## src/rtl/muldiv_sequencer.sv

```systemverilog
// Iterative multiply/divide unit owning HI/LO: 32-step shift-add multiply or restoring divide,
// then a single sign-fix/accumulate cycle. States: IDLE (wait cmd) | ITER (one step/cycle) | FIX (write HI/LO).
module muldiv_sequencer #(
  parameter int WIDTH = 32
) (
  input  logic             i_clk,
  input  logic             i_rst,
  input  logic             i_start,
  input  logic [2:0]       i_op,
  input  logic [WIDTH-1:0] i_in1,
  input  logic [WIDTH-1:0] i_in2,
  input  logic             i_rd_req,
  output logic [WIDTH-1:0] o_hi,
  output logic [WIDTH-1:0] o_lo,
  output logic             o_busy,
  output logic             o_done,
  output logic             o_stall
);
  localparam int CW = $clog2(WIDTH);
  localparam logic [2:0] OP_MULT  = 3'b001;
  localparam logic [2:0] OP_MADD  = 3'b011;
  localparam logic [2:0] OP_MADDU = 3'b100;
  localparam logic [2:0] OP_DIV   = 3'b101;
  localparam logic [2:0] OP_DIVU  = 3'b110;

  typedef enum logic [1:0] {S_IDLE = 2'd0, S_ITER = 2'd1, S_FIX = 2'd2} state_t;

  state_t           r_state;
  logic [2:0]       r_op;
  logic             r_neg_a, r_neg_b;
  logic [WIDTH-1:0] r_b, r_q, r_rem;
  logic [CW-1:0]    r_cnt;
  logic [WIDTH-1:0] r_hi, r_lo;
  logic             r_busy, r_done;

  logic               w_valid_op, w_signed_in, w_neg1, w_neg2, w_is_div, w_is_acc, w_ge;
  logic [WIDTH-1:0]   w_mag1, w_mag2, w_sub, w_quot, w_remd;
  logic [WIDTH:0]     w_sum, w_shift;
  logic [2*WIDTH-1:0] w_prod, w_prod_s, w_acc, w_result;

  assign w_valid_op  = (i_op != 3'b000) && (i_op != 3'b111);
  assign w_signed_in = (i_op == OP_MULT) || (i_op == OP_MADD) || (i_op == OP_DIV);
  assign w_neg1      = w_signed_in & i_in1[WIDTH-1];
  assign w_neg2      = w_signed_in & i_in2[WIDTH-1];
  assign w_mag1      = w_neg1 ? -i_in1 : i_in1;
  assign w_mag2      = w_neg2 ? -i_in2 : i_in2;

  assign w_is_div = (r_op == OP_DIV) || (r_op == OP_DIVU);
  assign w_is_acc = (r_op == OP_MADD) || (r_op == OP_MADDU);

  // Multiply keeps {r_rem, r_q} as the shifting product; divide keeps remainder/quotient there.
  assign w_sum   = {1'b0, r_rem} + ({1'b0, r_b} & {(WIDTH+1){r_q[0]}});
  assign w_shift = {r_rem, r_q[WIDTH-1]};
  assign w_ge    = w_shift >= {1'b0, r_b};
  assign w_sub   = w_shift[WIDTH-1:0] - r_b;

  // With a zero divisor the remainder ends up holding the dividend magnitude, so re-signing it
  // restores the latched in1 without a separate path.
  assign w_prod   = {r_rem, r_q};
  assign w_prod_s = (r_neg_a ^ r_neg_b) ? -w_prod : w_prod;
  assign w_acc    = {r_hi, r_lo} + w_prod_s;
  assign w_quot   = (r_b == '0) ? '1 : ((r_neg_a ^ r_neg_b) ? -r_q : r_q);
  assign w_remd   = r_neg_a ? -r_rem : r_rem;
  assign w_result = w_is_div ? {w_remd, w_quot} : (w_is_acc ? w_acc : w_prod_s);

  always_ff @(posedge i_clk) begin
    if (i_rst) begin
      r_state <= S_IDLE;
      r_op    <= '0;
      r_neg_a <= 1'b0;
      r_neg_b <= 1'b0;
      r_b     <= '0;
      r_q     <= '0;
      r_rem   <= '0;
      r_cnt   <= '0;
      r_hi    <= '0;
      r_lo    <= '0;
      r_busy  <= 1'b0;
      r_done  <= 1'b0;
    end else begin
      case (r_state)
        S_IDLE: begin
          r_done <= 1'b0;
          if (i_start && w_valid_op) begin
            r_op    <= i_op;
            r_neg_a <= w_neg1;
            r_neg_b <= w_neg2;
            r_q     <= w_mag1;
            r_b     <= w_mag2;
            r_rem   <= '0;
            r_cnt   <= '0;
            r_busy  <= 1'b1;
            r_state <= S_ITER;
          end
        end
        S_ITER: begin
          if (w_is_div) begin
            r_rem <= w_ge ? w_sub : w_shift[WIDTH-1:0];
            r_q   <= {r_q[WIDTH-2:0], w_ge};
          end else begin
            r_rem <= w_sum[WIDTH:1];
            r_q   <= {w_sum[0], r_q[WIDTH-1:1]};
          end
          r_cnt <= r_cnt + CW'(1);
          if (r_cnt == CW'(WIDTH-1)) r_state <= S_FIX;
        end
        S_FIX: begin
          {r_hi, r_lo} <= w_result;
          r_busy  <= 1'b0;
          r_done  <= 1'b1;
          r_state <= S_IDLE;
        end
        default: r_state <= S_IDLE;
      endcase
    end
  end

  assign o_hi    = r_hi;
  assign o_lo    = r_lo;
  assign o_busy  = r_busy;
  assign o_done  = r_done;
  assign o_stall = r_busy & (i_start | i_rd_req);
endmodule

```

## config.mk

```make
export PLATFORM = asap7
export DESIGN_NAME = muldiv_sequencer
export DESIGN_NICKNAME = d
export VERILOG_FILES = /design/src/rtl/muldiv_sequencer.sv
export SDC_FILE = /design/constraint.sdc
export NUM_CORES = 1
export LEC_CHECK = 0
export BUFFER_PORTS_ARGS = -buffer_cell BUFx2_ASAP7_75t_R
export CORE_MARGIN = 1.2
export CORE_UTILIZATION = 45
export CORNER = WC
export CTS_BUF_LIST = BUFx2_ASAP7_75t_R
export DETAILED_ROUTE_END_ITERATION = 10
export HOLD_SLACK_MARGIN = 5.0
export PLACE_DENSITY_LB_ADDON = 0.2
export REMOVE_ABC_BUFFERS = 1
export SETUP_SLACK_MARGIN = 50.0
export SYNTH_ARGS = -nofsm -noshare
export SYNTH_HDL_FRONTEND = slang
export SYNTH_SLANG_ARGS = --single-unit
```

## constraint.sdc

```tcl
# times in ps, capacitances in fF
create_clock -name i_clk -period 1370 [get_ports i_clk]
set_input_delay 274 -clock i_clk [delete_from_list [all_inputs] [get_ports i_clk]]
set_output_delay 274 -clock i_clk [all_outputs]
set_load 10 [all_outputs]
```

Word-level counts from Yosys, hierarchy flattened
Index checks and enable logic that the tools add are counted.
Widths: inputs -> output; s select.
- add/subtract/negate cells: 9
- order comparisons: 1
- equality and inequality tests: 13
- mux-type cells: 23
- bitwise logic cells: 6
- reduce and logical (&&, ||, !) cells: 15
- operator list (operator ; number):
    $mux 32 ; 10
    $mux 64 ; 3
    $neg 32->32 ; 4
    $pmux 32 s2 ; 2
    $add 64x64->64 ; 1
    $neg 64->64 ; 1
    $add 32x33->33 ; 1
    $and 32x33->33 ; 1
    $ge 33x32->1 ; 1
    $logic_not 32->1 ; 1
    $sub 32x32->32 ; 1
    $eq 3x3->1 const B ; 4
    $pmux 5 s2 ; 1
    $reduce_and 2->1 ; 4
    $eq 3x2->1 const B ; 2
    $add 5x1->5 const B ; 1
    $eq 5x5->1 const B ; 1
    $mux 5 ; 1
    $logic_or 1x1->1 ; 4
    $mux 2 ; 2
    $ne 2x2->1 const B ; 2
    $pmux 1 s2 ; 2
    $pmux 2 s2 ; 1
    $reduce_bool 2->1 ; 2
    11 further kinds ; 14
- flip-flop bits (word level): 174
- output and inout bits: 67
- logic and storage cells: 79

Longest topological paths before layout
Gate-level depths: netlist of the first run.
- depth in word-level cells: 7
- mapped depth: 23
- depth with buffers taken out: 16

Worst setup path after synthesis of the first run
OpenSTA, ideal clock, no wires.
- kind: input-to-reg
- from: in i_in2[4]
- to: reg r_b[30]
- arrival time: 1160.5 ps
- slack: 201.1 ps
- stages on the path: 15
- path buffers: 1
- cells stage by stage: OR5x1 OR4x1 OR5x1 OR5x1 OR3x1 OR4x1 OR4x1 OR3x1 OR2x2 OR3x1 OR2x2 NAND2x1 XNOR2x2 OA211x2 BUFx2
- longest elaborated chain between the ends: 2
- RTL lines (item ; RTL line ; text):
    start, declared ; 11 ; input logic [WIDTH-1:0] i_in2,
    $neg 32->32 ; 46 ; assign w_mag2 = w_neg2 ? -i_in2 : i_in2;
    $mux 32 ; 46 ;
    end signal, assigned ; 89 ; r_b <= w_mag2;
    end, declared ; 31 ; logic [WIDTH-1:0] r_b, r_q, r_rem;
No other way between the ends.
A chain may end at the register's enable or synchronous reset.

Final worst setup path of the first run
- from: reg r_q[0]
- to: reg r_hi[14], in the netlist o_hi[14]
- longest elaborated chain between the ends: 5
- RTL lines (item ; RTL line ; text):
    start, declared ; 31 ;
    start signal, assigned ; 88 ; r_q <= w_mag1;
    start signal, assigned ; 99 ; r_q <= {r_q[WIDTH-2:0], w_ge};
    start signal, assigned ; 102 ; r_q <= {w_sum[0], r_q[WIDTH-1:1]};
    $neg 64->64 ; 60 ; assign w_prod_s = (r_neg_a ^ r_neg_b) ? -w_prod : w_prod;
    $mux 64 (*) ; 60 ;
    $add 64x64->64 ; 61 ; assign w_acc = {r_hi, r_lo} + w_prod_s;
    $mux 64 (*) (2 in a row) ; 64 ; assign w_result = w_is_div ? {w_remd, w_quot} : (w_is_acc ? w_acc : w_prod_s);
    end signal, assigned ; 108 ; {r_hi, r_lo} <= w_result;
    end, declared ; 33 ; logic [WIDTH-1:0] r_hi, r_lo;
Every way passes the cells marked *; elsewhere a longest branch is shown, timed or not.

==> results of run 1 <==
-- per-layer routing --
metal	track usage, %	vias up	share of wire (%)
M7	0	-	0
M6	0	0	0.029
M5	2.428	2	2.5
M4	2.159	225	9.2
M3	24.86	2083	48
M2	29.98	16640	40
M1	-	11040	-
-- critical path, delay by kind of cell, from the launching register on --
family          cells  cell delay [ps]
flops               1              156
buf+inv             1              103
simple gates        6              387
xor+xnor            3              186
compound gates      5              274
-- Yosys cell counts, types with 116 or more instances --
library cell / instances / area, um2
NAND2x1: 175 / 15.31
OR3x1: 118 / 10.32
NOR2x1: 130 / 11.37
AND2x2: 208 / 18.20
OA21x2: 203 / 20.72
OA211x2: 122 / 14.23
BUFx2: 300 / 21.87
DFFHQNx1: 174 / 50.74
OR2x2: 116 / 10.15
AO21x1: 292 / 25.54
XNOR2x2: 352 / 56.45
INVx1: 184 / 8.048
-- area by class of cell --
| class | instances | area, um2 | share of cell area (%) |
|---|---|---|---|
| tap | 263 | 7.669 | 2.060 |
| multi-input combinational | 2528 | 288.2 | 77.41 |
| clock buffer | 18 | 1.312 | 0.3524 |
| timing repair buffer | 170 | 12.80 | 3.438 |
| inverter | 184 | 8.077 | 2.169 |
| clock inverter | 14 | 3.470 | 0.9320 |
| sequential | 174 | 50.78 | 13.64 |
-- report_power, final --
part	total, mW	leakage (nW)	internal (mW)	switching [mW]
sequential	0.143	458	0.127	0.0156
clock	0.0731	47.9	0.0188	0.0543
combinational	0.277	4520	0.130	0.142
total	0.492	5020	0.275	0.212
-- sequential cells by signal, indices dropped and copies added, names as in the netlist --
| register | cells |
|---|---|
| o_hi | 32 |
| o_lo | 32 |
| r_b | 32 |
| r_q | 32 |
| r_rem | 32 |
| r_cnt | 5 |
| r_op | 3 |
| r_state | 2 |
| o_busy | 1 |
| o_done | 1 |
| r_neg_a | 1 |
| r_neg_b | 1 |
-- metrics by stage --
step / setup slack, ps / total power [mW] / hold slack [ps] / util, % / setup TNS (ps)
3_5_place_dp: 152.8 / 0.4194 / 84.57 / 45.38 / 0
3_3_place_gp: 152.7 / 0.4172 / 84.92 / 45.38 / 0
2_1_floorplan: -93.18 / 0.3792 / 81.78 / - / -1202
5_1_grt: 214.6 / 0.5074 / 87.48 / 45.98 / 0
4_1_cts: 239.8 / 0.4898 / 84.61 / 45.98 / 0
6_report: 228.5 / 0.4925 / 83.18 / 45.98 / 0
-- logic make-up (layout without fill, tap and decap cells) --
kind of cell	after synthesis	count (layout)	synth area share (%)
compound gates	971	971	30.52
fa+ha+maj	86	86	3.117
simple gates	1069	1069	26.99
xor+xnor	402	402	17.47
flops	174	174	13.75
buf+inv	486	386	8.155
-- placed cells by master (no fill, tap or decap), types with 17 or more instances in the layout --
master | synthesis | routed
OA21x2 | 203 | 203
AOI211x1 | 28 | 28
AND3x1 | 95 | 95
AOI21x1 | 70 | 70
AO21x1 | 292 | 291
AND5x1 | 27 | 27
NOR2x1 | 130 | 130
OR3x1 | 118 | 118
OA211x2 | 122 | 122
NAND2x1 | 175 | 175
BUFx2 | 300 | 174
NOR3x1 | 21 | 21
OR2x2 | 116 | 116
XNOR2x2 | 352 | 352
DFFHQNx1 | 174 | 172
XOR2x2 | 50 | 50
NAND3x1 | 17 | 17
INVx1 | 184 | 183
AO31x2 | 20 | 20
OR4x1 | 37 | 37
OAI21x1 | 65 | 65
MAJx2 | 83 | 83
AND2x2 | 208 | 208
AO32x1 | 31 | 31
AND4x1 | 114 | 114
AO221x1 | 68 | 68
-- worst min path at each step --
stage / endpoint / cells past startpoint
2_1_floorplan: o_hi[13] / 1
3_3_place_gp: o_hi[13] / 1
3_5_place_dp: o_hi[13] / 1
4_1_cts: o_hi[13] / 1
5_1_grt: o_hi[13] / 1
6_report: o_hi[13] / 1
==> flow_summary_export.csv, run 1 <==
group,metric,value,unit
run_status,status,"finished clean",
worst_setup_path,cp.arrival,1276,ps
routing,drt_iter0_drc,711,
yosys,ys_ff_latch,174,
yosys,synth_ff_type,"DFFHQNx1",
yosys,syn-instance-count,3188,
clocking,clk_pin_slew,89,ps
yosys,ys.warnings.count,1,
clocking,post_cts_resized,0,
power,cellPowerDensity,1323,mW/mm2
finish,antenna_cells,0,
clocking,tritoncts,"built",
clocking,cts_setup_buffers,0,
global_routing,grt_first_pass_wirelength,14930,um
clocking,cts_max_path_buffers,2,
worst_setup_path,cp-endpoint,"o_hi[14]",
worst_hold_path,hold_path.class,"flop to flop",
finish,instances_no_fill,3351,
worst_setup_path,critPathLaunchType,"flop",
worst_setup_path,path_class,"flop to flop",
global_routing,grt.overflow.total,0,
clocking,clk_latency,165,ps
worst_setup_path,end_kind,"flop",
routing,drt-m2-wl,4081,um
die,die-area,963.2,um2
yosys,syn_area,369.0,um2
routing,wl_per_cell,3.048,um
clocking,numCtsBuffers,17,
routing,m4_length,939,um
finish,fin_nets,3149,
worst_setup_path,crit_chain,"AND4x1, BUFx2, AND5x1, AO21x1, XOR2x2, XNOR2x2, OR4x1, OR2x2, OA211x2, OA21x2, OA211x2, XNOR2x2, OR3x1, AND4x1, AO32x1",
die,die_h,31.04,um
routing,via_count,29990,
routing,drc,0,
power,ir_worst_vdd,0.0005413,V
finish,postLayoutCellArea,372.3,um2
timing,drv_slew,0,
timing,worstMarginPinSlew,259.9,ps
yosys,synth_cell_type_count,39,
worst_setup_path,r2r_slack,228,ps
yosys,ys_async_sr_fraction,0,%
die,start_util,45.57,%
routing,viasPerCell,8.950,
clocking,cts_sinks,174,
placement,port_buffers,137,
finish,drive_gt1_share,45.40,%
worst_setup_path,cp.required,1504,ps
routing,first_pass_iters,5,
yosys,synth_area_per_cell,0.1158,um2
placement,placed_cell_area,367.5,um2
clocking,htree_levels,4,
die,row_count,105,
routing,final_antenna_net_count,0,
placement,dp.cells,3319,
worst_setup_path,worst-path-max-fanout,24,
die,core_area,809.8,um2
routing,wl_m3,4933,um
worst_setup_path,cpPeakStageDelay,156,ps
job,max-cap-violations,0,
global_routing,grt_pass1_vias,26120,
worst_setup_path,slowest_stage,"DFFHQNx3",
global_routing,grt_max_degree,66,
routing,wirelength,10210,um
finish,nFillCells,4341,
worst_setup_path,crit_start,"r_q[0]",
timing,finalSetupViolations,0,
clocking,clock_tree.root_cell,"BUFx2",
yosys,ys_seq_area_share,13.75,%
timing,clock.fmax,876.0,MHz
placement,gp_congestion,0.6411,
timing,slew_headroom,18.77,%
timing,finalCritPeriodShare,83.32,%
placement,dp_hpwl,7925,um
timing,skew,18.53,ps
worst_setup_path,r2r_end,"o_hi[14]",
die,ios,138,
timing,rsz0062_at_grt,"no",
finish,area_delta_synth_final,0.8929,%
clocking,cts_hold_buf,0,
worst_setup_path,reg2regPathDepth,15,
worst_setup_path,r2r-start,"r_q[0]",
worst_hold_path,worstHoldStart,"o_hi[13]",
global_routing,grt_usage,12.29,%
timing,finalCriticalPeriod,1142,ps
power,power.leakage,5021,nW
die,die_w,31.04,um
timing,hold_violations,0,
(Power assumes the default switching activity.)
==> inputs of run 2 (changes only) <==
Clock period 1370 ps to 1178 ps, I/O delays scaled along.
==> flow_summary_export.csv, run 2 (synthesis results as in run 1) <==
group,metric,value,unit
timing,rsz0062_at_grt,"no",
die,start_util,45.57,%
power,ir_worst_vdd,0.0005988,V
global_routing,grt_first_pass_wirelength,15020,um
placement,dp_hpwl,7970,um
worst_setup_path,path_class,"flop to flop",
placement,port_buffers,137,
job,max-cap-violations,0,
routing,final_antenna_net_count,0,
run_status,status,"finished clean",
clocking,numCtsBuffers,17,
timing,clock.fmax,925.6,MHz
timing,drv_slew,0,
clocking,cts_setup_buffers,0,
worst_setup_path,r2r_slack,98,ps
worst_setup_path,r2r-start,"r_q[7]",
finish,instances_no_fill,3370,
timing,worstMarginPinSlew,266.0,ps
timing,hold_violations,0,
routing,viasPerCell,8.902,
timing,finalSetupViolations,0,
timing,fin_setup_tns,0,ps
clocking,htree_levels,4,
power,power.leakage,5061,nW
finish,antenna_cells,0,
power,p_switching,0.2463,mW
clocking,cts_sinks,174,
clocking,clk_latency,165,ps
power,pwr-share-comb,56.5,%
worst_setup_path,reg2regPathDepth,14,
worst_hold_path,hold_path_end,"r_state[1]",
finish,final_cell_mix,"352 x XNOR2x2, 291 x AO21x1, 208 x AND2x2, 203 x OA21x2, 191 x BUFx2",
timing,finalCriticalPeriod,1080,ps
placement,placed_cell_area,369.1,um2
power,power_frac_seq,28.9,%
clocking,clock_tree.root_cell,"BUFx2",
finish,postLayoutCellArea,373.0,um2
global_routing,grt.overflow.total,0,
routing,via_count,30000,
finish,final_common_cell,"XNOR2x2",
worst_hold_path,hold_depth,2,
worst_hold_path,hold_path.class,"flop to flop",
timing,slew_headroom,16.87,%
worst_setup_path,cp.required,1315,ps
die,core_area,809.8,um2
routing,wirelength,10240,um
die,die_h,31.04,um
routing,first_pass_iters,4,
clocking,post_cts_resized,0,
die,row_count,105,
power,power.share.clock,14.6,%
finish,area_delta_synth_final,1.079,%
clocking,cts_hold_buf,0,
worst_setup_path,r2r_end,"o_hi[14]",
global_routing,grt_pass1_vias,26180,
power,cellPowerDensity,1531,mW/mm2
global_routing,grt_max_degree,68,
worst_hold_path,worstHoldStart,"r_cnt[4]",
routing,wl_per_cell,3.040,um
placement,gp_congestion,0.6383,
die,die-area,963.2,um2
power,p_int,0.3196,mW
clocking,clk_pin_slew,93,ps
routing,drt_iter0_drc,779,
timing,timing.hold.ws,83.19,ps
timing,finalCritPeriodShare,91.71,%
worst_setup_path,cp.arrival,1218,ps
worst_setup_path,end_kind,"flop",
worst_setup_path,critPathLaunchType,"flop",
placement,dp.cells,3338,
die,die_w,31.04,um
power,p_sw_share,43.14,%
finish,drive_gt1_share,45.74,%
clocking,tritoncts,"built",
routing,drc,0,
die,ios,138,
timing,skew,19.29,ps
finish,fin_nets,3168,
placement,dp_slack,45.30,ps
worst_setup_path,worst-path-max-fanout,11,
global_routing,grt_usage,12.35,%
timing,setup_ws,97.63,ps
clocking,cts_max_path_buffers,2,
[run 2: per-layer routing]
layer | routed length (um) | vias up | global-route usage, %
M3 | 4923 | 1973 | 24.70
M6 | 5 | 0 | 0
M4 | 957 | 189 | 2.588
M5 | 251 | 2 | 2.423
M1 | - | 11080 | -
M7 | 0 | - | 0
M2 | 4105 | 16760 | 30.08
[run 2: critical path, stage by stage, from the launching register on]
cell and delay (ps):
DFFHQNx1 141, AND4x1 117, AND5x1 142, OR2x2 69, AND3x1 69, XNOR2x2 77, OR4x1 80, OA211x2 58
AO21x1 32, OA21x2 46, OA211x2 60, XNOR2x2 50, OR3x1 26, AND4x1 45, AO32x1 37
[run 2: stage by stage]
stage                     power, mW  util (%)
final                        0.5710     46.06
after global routing         0.5887     46.06
after CTS                    0.5680     46.06
after detailed placement     0.4878     45.58
after global placement       0.4851     45.58
after floorplan              0.4403         -
[run 2: area by class of cell]
class | instances | area, um2
fill | 4221 | 436.8
multi-input combinational | 2528 | 288.2
sequential | 174 | 50.78
timing repair buffer | 189 | 14.38
inverter | 184 | 8.077
tap | 263 | 7.669
clock inverter | 13 | 2.508
clock buffer | 19 | 1.385
[run 2: power groups by stage]
stage	Combinational, mW	Clock, mW	Sequential (mW)
final	0.323	0.0835	0.165
after global routing	0.333	0.0894	0.166
after CTS	0.319	0.0848	0.165
after detailed placement	0.318	0	0.170
after global placement	0.315	0	0.170
after floorplan	0.271	0	0.170
[run 2: worst max-delay path by stage]
stage	to	from	cells after the start	slack (ps)
2_1_floorplan	o_hi[14]	r_q[0]	14	-285
3_3_place_gp	r_b[30]	i_in2[3]	15	42
3_5_place_dp	r_b[30]	i_in2[3]	15	45
4_1_cts	o_hi[15]	r_q[0]	15	114
5_1_grt	o_hi[15]	r_q[0]	15	80
6_report	o_hi[14]	r_q[7]	14	98
